<file path="config.mk">
export PLATFORM = ihp-sg13g2
export DESIGN_NAME = rmii_rx_framer
export DESIGN_NICKNAME = d
export VERILOG_FILES = /design/src/rtl/rmii_rx_framer_pkg.sv /design/src/rtl/rmii_rx_framer_crc.sv /design/src/rtl/rmii_rx_framer.sv
export SDC_FILE = /design/constraint.sdc
export NUM_CORES = 1
export LEC_CHECK = 0
export BUFFER_PORTS_ARGS = -buffer_cell sg13g2_buf_2
export CAP_MARGIN = 20
export CORE_MARGIN = 20
export CORE_UTILIZATION = 44
export CTS_BUF_LIST = sg13g2_buf_4 sg13g2_buf_8
export CTS_CLUSTER_SIZE = 4
export DETAILED_ROUTE_END_ITERATION = 10
export HOLD_SLACK_MARGIN = 0.15
export PLACE_DENSITY_LB_ADDON = 0.1
export SYNTH_ARGS = -nofsm -noshare
export SYNTH_HDL_FRONTEND = slang
export SYNTH_SLANG_ARGS = --single-unit
</file>
<file path="constraint.sdc">
create_clock -name RMII_CLK -period 4 [get_ports RMII_CLK]
set_input_delay 0.8 -clock RMII_CLK [delete_from_list [all_inputs] [get_ports RMII_CLK]]
set_output_delay 0.8 -clock RMII_CLK [all_outputs]
set_load 0.02 [all_outputs]
</file>
<file path="src/rtl/rmii_rx_framer_pkg.sv">
// Shared definitions for the RMII receive framer: state encoding, preamble/SFD dibits and CRC-32 constants.
package rmii_pkg;

  typedef enum logic [1:0] {
    ST_DROP = 2'd0,
    ST_IDLE = 2'd1,
    ST_PRE  = 2'd2,
    ST_DATA = 2'd3
  } state_t;

  localparam logic [1:0]  PRE_DIBIT      = 2'b01;
  localparam logic [1:0]  SFD_LAST_DIBIT = 2'b11;
  localparam logic [31:0] CRC_POLY       = 32'hEDB88320;
  localparam logic [31:0] CRC_RESIDUE    = 32'hDEBB20E3;

endpackage

</file>
<file path="src/rtl/rmii_rx_framer_crc.sv">
// crc32_d2: reflected CRC-32, two bits per clock (bit0 first), with synchronous init and enable.
module crc32_d2
  import rmii_pkg::*;
(
  input  logic        i_clk,
  input  logic        i_rst,
  input  logic        i_init,
  input  logic        i_en,
  input  logic [1:0]  i_din,
  output logic [31:0] o_crc
);

  logic [31:0] r_crc;
  logic [31:0] w_crc;

  always_comb begin
    w_crc = r_crc;
    for (int i = 0; i < 2; i++) begin
      w_crc = {1'b0, w_crc[31:1]} ^ (((w_crc[0] ^ i_din[i]) == 1'b1) ? CRC_POLY : 32'h0);
    end
  end

  always_ff @(posedge i_clk or posedge i_rst) begin
    if (i_rst) begin
      r_crc <= 32'hFFFF_FFFF;
    end else if (i_init) begin
      r_crc <= 32'hFFFF_FFFF;
    end else if (i_en) begin
      r_crc <= w_crc;
    end
  end

  assign o_crc = r_crc;

endmodule

</file>
<file path="src/rtl/rmii_rx_framer.sv">
// RMII receive framer: preamble/SFD lock, dibit-to-byte assembly, SOF/EOF/ERR framing, good-frame counter.
// Optional CRC-32 check and CRC_OK output when RMII_RX_CRC_EN is defined.
module rmii_rx_framer
  import rmii_pkg::*;
#(
  parameter int unsigned MIN_PRE_DIBITS = 8,
  parameter int unsigned MIN_LEN        = 64,
  parameter int unsigned MAX_LEN        = 1522
) (
  input  logic        RMII_CLK,
  input  logic        RST,
  input  logic        RMII_CRS_DV,
  input  logic [1:0]  RMII_RX,
  output logic [7:0]  RX_DATA,
  output logic        RX_VALID,
  output logic        RX_SOF,
  output logic        RX_EOF,
  output logic        RX_ERR,
  output logic [15:0] FRAME_CNT
`ifdef RMII_RX_CRC_EN
  ,
  output logic        CRC_OK
`endif
);

  localparam int unsigned PRE_W  = $clog2(MIN_PRE_DIBITS) + 1;
  localparam int unsigned BCNT_W = 11;

  state_t              r_state, w_state;
  logic [PRE_W-1:0]    r_pre_cnt, w_pre_cnt;
  logic [1:0]          r_k, w_k;
  logic [5:0]          r_shift, w_shift;
  logic [7:0]          r_hold, w_hold;
  logic                r_hold_full, w_hold_full;
  logic                r_hold_sof, w_hold_sof;
  logic [BCNT_W-1:0]   r_byte_cnt, w_byte_cnt;
  logic [7:0]          r_data, w_data;
  logic                r_valid, w_valid;
  logic                r_sof, w_sof;
  logic                r_eof, w_eof;
  logic                r_err, w_err;
  logic [15:0]         r_frame_cnt, w_frame_cnt;
  logic [7:0]          w_byte;
  logic                w_crc_bad;

`ifdef RMII_RX_CRC_EN
  logic [31:0] w_crc;
  logic        w_crc_init;
  logic        w_crc_en;
  logic        r_crc_ok;

  assign w_crc_init = (r_state == ST_PRE) && (w_state == ST_DATA);
  assign w_crc_en   = (r_state == ST_DATA) && RMII_CRS_DV;

  crc32_d2 u_crc (
    .i_clk  (RMII_CLK),
    .i_rst  (RST),
    .i_init (w_crc_init),
    .i_en   (w_crc_en),
    .i_din  (RMII_RX),
    .o_crc  (w_crc)
  );

  assign w_crc_bad = (w_crc != CRC_RESIDUE);

  // CRC_OK is a level that only moves when a frame ends
  always_ff @(posedge RMII_CLK or posedge RST) begin
    if (RST) begin
      r_crc_ok <= 1'b0;
    end else if (w_valid && w_eof) begin
      r_crc_ok <= !w_crc_bad;
    end
  end

  assign CRC_OK = r_crc_ok;
`else
  assign w_crc_bad = 1'b0;
`endif

  assign w_byte = {RMII_RX, r_shift};

  always_comb begin
    w_state     = r_state;
    w_pre_cnt   = r_pre_cnt;
    w_k         = r_k;
    w_shift     = r_shift;
    w_hold      = r_hold;
    w_hold_full = r_hold_full;
    w_hold_sof  = r_hold_sof;
    w_byte_cnt  = r_byte_cnt;
    w_data      = r_data;
    w_valid     = 1'b0;
    w_sof       = 1'b0;
    w_eof       = 1'b0;
    w_err       = 1'b0;
    w_frame_cnt = r_frame_cnt;

    unique case (r_state)
      ST_DROP: begin
        if (!RMII_CRS_DV) w_state = ST_IDLE;
      end
      ST_IDLE: begin
        if (RMII_CRS_DV && (RMII_RX == PRE_DIBIT)) begin
          w_state   = ST_PRE;
          w_pre_cnt = '0;
        end
      end
      ST_PRE: begin
        if (!RMII_CRS_DV) begin
          w_state = ST_IDLE;
        end else if (RMII_RX == PRE_DIBIT) begin
          if (r_pre_cnt != '1) w_pre_cnt = r_pre_cnt + PRE_W'(1);
        end else if ((RMII_RX == SFD_LAST_DIBIT) && (r_pre_cnt >= PRE_W'(MIN_PRE_DIBITS - 1))) begin
          w_state     = ST_DATA;
          w_k         = 2'd0;
          w_byte_cnt  = '0;
          w_hold_full = 1'b0;
        end else begin
          w_state = ST_DROP;
        end
      end
      ST_DATA: begin
        if (RMII_CRS_DV) begin
          w_k = r_k + 2'd1;
          unique case (r_k)
            2'd0:    w_shift[1:0] = RMII_RX;
            2'd1:    w_shift[3:2] = RMII_RX;
            2'd2:    w_shift[5:4] = RMII_RX;
            default: ;
          endcase
          if (r_k == 2'd3) begin
            w_data = r_hold;
            w_sof  = r_hold_sof;
            // byte MAX_LEN+1 just completed: flush the held byte as a failed end
            if (r_byte_cnt == BCNT_W'(MAX_LEN)) begin
              w_valid     = r_hold_full;
              w_eof       = 1'b1;
              w_err       = 1'b1;
              w_hold_full = 1'b0;
              w_state     = ST_DROP;
            end else begin
              w_valid     = r_hold_full;
              w_hold      = w_byte;
              w_hold_full = 1'b1;
              w_hold_sof  = (r_byte_cnt == '0);
              if (r_byte_cnt != '1) w_byte_cnt = r_byte_cnt + BCNT_W'(1);
            end
          end
        end else begin
          w_state = ST_IDLE;
          if (r_hold_full) begin
            w_valid     = 1'b1;
            w_data      = r_hold;
            w_sof       = r_hold_sof;
            w_eof       = 1'b1;
            w_err       = (r_k != 2'd0) || (r_byte_cnt < BCNT_W'(MIN_LEN)) || w_crc_bad;
            w_hold_full = 1'b0;
            if (!w_err) w_frame_cnt = r_frame_cnt + 16'd1;
          end
        end
      end
      default: w_state = ST_DROP;
    endcase
  end

  always_ff @(posedge RMII_CLK or posedge RST) begin
    if (RST) begin
      r_state     <= ST_DROP;
      r_pre_cnt   <= '0;
      r_k         <= 2'd0;
      r_shift     <= '0;
      r_hold      <= '0;
      r_hold_full <= 1'b0;
      r_hold_sof  <= 1'b0;
      r_byte_cnt  <= '0;
      r_data      <= '0;
      r_valid     <= 1'b0;
      r_sof       <= 1'b0;
      r_eof       <= 1'b0;
      r_err       <= 1'b0;
      r_frame_cnt <= '0;
    end else begin
      r_state     <= w_state;
      r_pre_cnt   <= w_pre_cnt;
      r_k         <= w_k;
      r_shift     <= w_shift;
      r_hold      <= w_hold;
      r_hold_full <= w_hold_full;
      r_hold_sof  <= w_hold_sof;
      r_byte_cnt  <= w_byte_cnt;
      r_data      <= w_data;
      r_valid     <= w_valid;
      r_sof       <= w_valid & w_sof;
      r_eof       <= w_valid & w_eof;
      r_err       <= w_valid & w_err;
      r_frame_cnt <= w_frame_cnt;
    end
  end

  assign RX_DATA   = r_data;
  assign RX_VALID  = r_valid;
  assign RX_SOF    = r_sof;
  assign RX_EOF    = r_eof;
  assign RX_ERR    = r_err;
  assign FRAME_CNT = r_frame_cnt;

endmodule

</file>
==> impl_metrics.json, run 1 <==
{
  "status": "finished, violations left",
  "violations": "max-fanout violations",
  "final_util_pct": 52.50,
  "path_clk_slew_ns": 0.03,
  "grt_max_degree": 17,
  "cpPeakStageDelay_ns": 0.37,
  "vias": 2224,
  "final_common_cell": "dfrbpq_1",
  "diodes": 0,
  "drc": 0,
  "fin_area_um2": 6107,
  "synth-seq-area-share_pct": 57.49,
  "die_h_um": 150.5,
  "dp_slack_ns": 2.035,
  "drv_cap": 0,
  "tightest_slew_ns": 0.5242,
  "layout-drive-gt1-share_pct": 15.16,
  "layout_min_cycle_time_ns": 1.734,
  "setup_viol": 0,
  "layout_common_cells": "63 x dfrbpq_1, 32 x buf_2, 31 x nand2_1",
  "cp_cell_sequence": "nor3_1 -> nand4_1 -> o21ai_1 -> buf_1 -> mux2_1",
  "overflow": 0,
  "dieArea_um2": 22640,
  "final.setup.worst_slack_ns": 2.266,
  "tap_cells": 0,
  "finalHoldViolCount": 0,
  "grt_pass1_wl_um": 14310,
  "whs_ns": 0.2750,
  "worstPathBufferInverterCount": 1,
  "final.setup_skew_ns": 0.003024,
  "yosys_warnings": 1,
  "rsz0062_at_grt": "false",
  "syn_area_um2": 5369,
  "route.antenna.remaining_nets": 0,
  "port_buffers": 32,
  "period_share_pct": 43.34,
  "dominantRegCellSynth": "dfrbpq_1",
  "initial_core_util_pct": 46.15,
  "clk_latency_ns": 0.33,
  "syn2layout_area_growth_pct": 13.75,
  "avgSynthCellArea_um2": 18.97,
  "synthCells": 283,
  "row_count": 28,
  "cts_tree": "done",
  "drv_slew": 0,
  "h-tree-depth": 4,
  "core_area_um2": 11630,
  "firstDrtPassIters": 4,
  "ys_ff_latch": 63,
  "fin_nets": 349,
  "ir_drop_mv": 2.756,
  "critPathKind": "flop to flop",
  "final-instance-count-excl-fill": 343,
  "clockBufferDepth": 2,
  "placed_cells": 325,
  "drt_iter0_drc": 147,
  "vias_per_cell": 6.484,
  "ctsRootBufferMaster": "buf_4",
  "relSlewSlack_pct": 79.09,
  "cts_resized": 0,
  "routed_wl_um": 8905,
  "wl_per_cell_um": 25.96,
  "power_density_nw_per_um2": 261.8,
  "drv_fanout": 1,
  "cts_hold_buffers": 0,
  "crit_family": "simple AND/OR/NAND/NOR gates",
  "io-pin-count": 33,
  "cts_made_buffers": 17,
  "required_ns": 4.21,
  "hold_path.class": "flop to flop",
  "cp_data_arrival_time_ns": 1.94,
  "postCtsSetupRepairBufs": 0,
  "gp_congestion": 0.4531,
  "timing.fmax_ghz": 0.5768,
  "grt_use_total_pct": 5.760,
  "crit_fanout": 8,
  "end_kind": "flop",
  "power.total_mw": 1.599,
  "die_w_um": 150.5,
  "leakage_nw": 380.7,
  "setup_tns_ns": 0,
  "dpl-instance-area_um2": 5710,
  "grt_pass1_vias": 2295,
  "syn-num-nets": 288,
  "dp_hpwl_um": 6531,
  "cts.sinks": 63,
  "cp_slowest_cell": "nand4_1",
  "startpoint_type": "flop",
  "synth_cell_type_count": 30,
  "antenna_found_initial": 0
}
==> routing by layer <==
layer   share of wire (%)  vias up  track usage, %  wire length [µm]
Metal1                  -     1169               -                 -
Metal4                2.9        0               0               259
Metal3                 47       45           9.818              4204
Metal2                 50     1010           13.64              4441
Metal5                  0        -               0                 0
==> state kept, by name (all words and copies together) (netlist names), 2 cells and up <==
register,count
r_pre_cnt,4
r_shift,6
r_byte_cnt,11
r_state,2
RX_DATA,8
FRAME_CNT,16
r_hold,8
r_k,2
==> Yosys cell counts, types with 4 or more instances <==
cell	count	area (µm²)
dfrbpq_1	63	3086
nand2_1	31	225.0
mux2_1	23	417.3
o21ai_1	23	208.7
nand3_1	20	181.4
nor2_1	14	101.6
a21oi_1	12	108.9
inv_1	12	65.32
nor3_1	12	108.9
and2_1	11	99.79
xnor2_1	9	130.6
nand4_1	8	87.09
nand2b_1	7	63.50
xor2_1	6	87.09
and3_1	4	50.80
or4_1	4	58.06
==> worst paths after layout <==
path,start,endpoint,slack (ns),cells after the start
min in group asynchronous,RST,FRAME_CNT[14],0.75,2
hold reg to reg,r_hold_sof,RX_SOF,0.27,1
setup reg to reg,r_byte_cnt[0],r_hold[2],2.27,5
hold / removal,r_hold_sof,RX_SOF,0.27,1
setup / recovery,r_byte_cnt[0],r_hold[2],2.27,5
max in group asynchronous,RST,r_byte_cnt[4],2.41,5
==> power breakdown <==
part | total [mW] | internal [mW] | switching (mW)
logic | 0.112 | 0.0532 | 0.0590
registers | 1.01 | 0.966 | 0.0489
clock network | 0.472 | 0.301 | 0.170
==> cell families after synthesis <==
| kind of cell | share of synthesized area, % |
|---|---|
| buffers and inverters | 2.298 |
| xor gates and xnor gates | 4.056 |
| muxes | 7.773 |
| DFF | 57.49 |
| and+or+nand+nor | 21.09 |
| AOI/OAI and AO/OA | 7.298 |
==> final cells by class <==
cell class,instances,area [µm²]
fill,642,5527
clock buffer,17,391.9
inverter,12,65.32
timing repair buffer,47,399.2
multi-input combinational,203,2159
sequential,63,3086
clock inverter,1,5.443
(Power assumes the default switching activity.)
==> run 2, diff against run 1 <==
==> constraint.sdc (replaced) <==
create_clock -name RMII_CLK -period 1.5 [get_ports RMII_CLK]
set_input_delay 0.3 -clock RMII_CLK [delete_from_list [all_inputs] [get_ports RMII_CLK]]
set_output_delay 0.3 -clock RMII_CLK [all_outputs]
set_load 0.02 [all_outputs]
==> run 2 against run 1 <==
The run still ends with max-fanout violations unresolved; total power grew to 2.7 times the previous value; largest power group unchanged; combinational power grew to 2.8 times the previous value; sequential share of layout area down 0.88 points; via count is 2.1% higher; sequential power rose to 2.7 times the previous value; worst hold slack lost 0.067 ns; fmax is 29% higher.
==> impl_metrics.json, run 2 (synthesis gave the netlist of run 1 again) <==
{
  "cts_tree": "done",
  "timing.fmax_ghz": 0.7435,
  "period_share_pct": 89.66,
  "vias": 2270,
  "gp_congestion": 0.4608,
  "layout-drive-gt1-share_pct": 16.95,
  "overflow": 0,
  "final_common_cell": "dfrbpq_1",
  "drv_slew": 0,
  "grt_pass1_vias": 2303,
  "port_buffers": 32,
  "cp_data_arrival_time_ns": 1.55,
  "cts.sinks": 63,
  "cts_resized": 0,
  "final.setup.worst_slack_ns": 0.1550,
  "cts_hold_buffers": 0,
  "required_ns": 1.70,
  "metal2Wirelength_um": 4508,
  "core_area_um2": 11630,
  "grt_pass1_wl_um": 14490,
  "final.setup_skew_ns": 0.003506,
  "tap_cells": 0,
  "route.antenna.remaining_nets": 0,
  "io-pin-count": 33,
  "die_w_um": 150.5,
  "syn2layout_area_growth_pct": 15.78,
  "setup_tns_ns": 0,
  "finalHoldViolCount": 0,
  "wl_metal3_um": 4147,
  "startpoint_type": "flop",
  "antenna_found_initial": 0,
  "cts_made_buffers": 17,
  "postCtsSetupRepairBufs": 0,
  "h-tree-depth": 4,
  "clk_latency_ns": 0.33,
  "critPathKind": "flop to flop",
  "grt_max_degree": 17,
  "wl_metal4_um": 216,
  "relSlewSlack_pct": 85.47,
  "wl_per_cell_um": 25.11,
  "dpl-instance-area_um2": 5819,
  "layout_min_cycle_time_ns": 1.345,
  "dp_slack_ns": 0.08293,
  "path_clk_slew_ns": 0.03,
  "ctsRootBufferMaster": "buf_4",
  "routed_wl_um": 8890,
  "multi_input_area_um2": 2159,
  "setup_viol": 0,
  "layout_common_cells": "63 x dfrbpq_1, 38 x buf_2, 31 x nand2_1",
  "dieArea_um2": 22640,
  "drt_iter0_drc": 188,
  "drc": 0,
  "rsz0062_at_grt": "false",
  "initial_core_util_pct": 46.15,
  "fin_nets": 360,
  "clockBufferDepth": 2,
  "drv_cap": 0,
  "grt_use_total_pct": 5.810,
  "die_h_um": 150.5,
  "fin_area_um2": 6216,
  "dp_hpwl_um": 6550,
  "hold_path.class": "input pin to asynchronous set/reset pin",
  "tightest_slew_ns": 0.3643,
  "ff_latch_area_um2": 3086,
  "diodes": 0,
  "row_count": 28,
  "violations": "max-fanout violations",
  "ir_drop_mv": 12.17,
  "leakage_nw": 373.8,
  "r2r_setup_slack_ns": 0.16,
  "drv_fanout": 1,
  "fillers": 641,
  "end_kind": "flop",
  "largest_reg_flops": 16,
  "crit_fanout": 7,
  "whs_ns": 0.2079,
  "vias_per_cell": 6.412,
  "firstDrtPassIters": 4,
  "status": "finished, violations left",
  "power_density_nw_per_um2": 687.1
}
[run 2: power by group]
group	total (mW)	internal, mW	switching [mW]
clock	1.26	0.803	0.458
sequential	2.70	2.58	0.126
combinational	0.308	0.147	0.161
[run 2: area by class of cell]
cell class	instances	area share (%)
inverters	12	1.080
clock inverters	1	0.08757
multi-input cells	203	34.73
flip-flops and latches	63	49.65
repair buffers	58	8.144
clock buffers	17	6.305
[run 2: critical path, cell delays in order, from the launching register on]
cell      delay (ns)
dfrbpq_1        0.23
buf_1           0.18
nor2_1          0.07
a221oi_1        0.32
nand2_1         0.28
nand3_1         0.09
nand2_1         0.06
[run 2: per-layer routing]
layer / GRT usage (%) / share of wire [%]
Metal4: 0 / 2.4
Metal2: 14.26 / 51
Metal5: 0 / 0.19
Metal3: 9.517 / 47
[run 2: stage by stage]
step                total power [mW]  util [%]  std cells
global route                   4.442     53.43        354
global placement               3.025     50.02        336
floorplan                      2.922         -        283
finish                         4.271     53.43        354
detailed placement             3.033     50.02        336
CTS                            4.303     53.43        354
[run 2: worst paths after layout]
| check | startpoint | endpoint | cells after the start |
|---|---|---|---|
| worst max register to register | r_state[0] | r_hold_full | 6 |
| max in group asynchronous | RST | RX_DATA[2] | 4 |
| worst min register to register | r_hold_sof | RX_SOF | 1 |
| worst max-delay path | r_state[0] | r_hold_full | 6 |
| min in group RMII_CLK | RMII_RX[0] | r_shift[4] | 2 |
| worst min-delay path | RST | FRAME_CNT[14] | 2 |
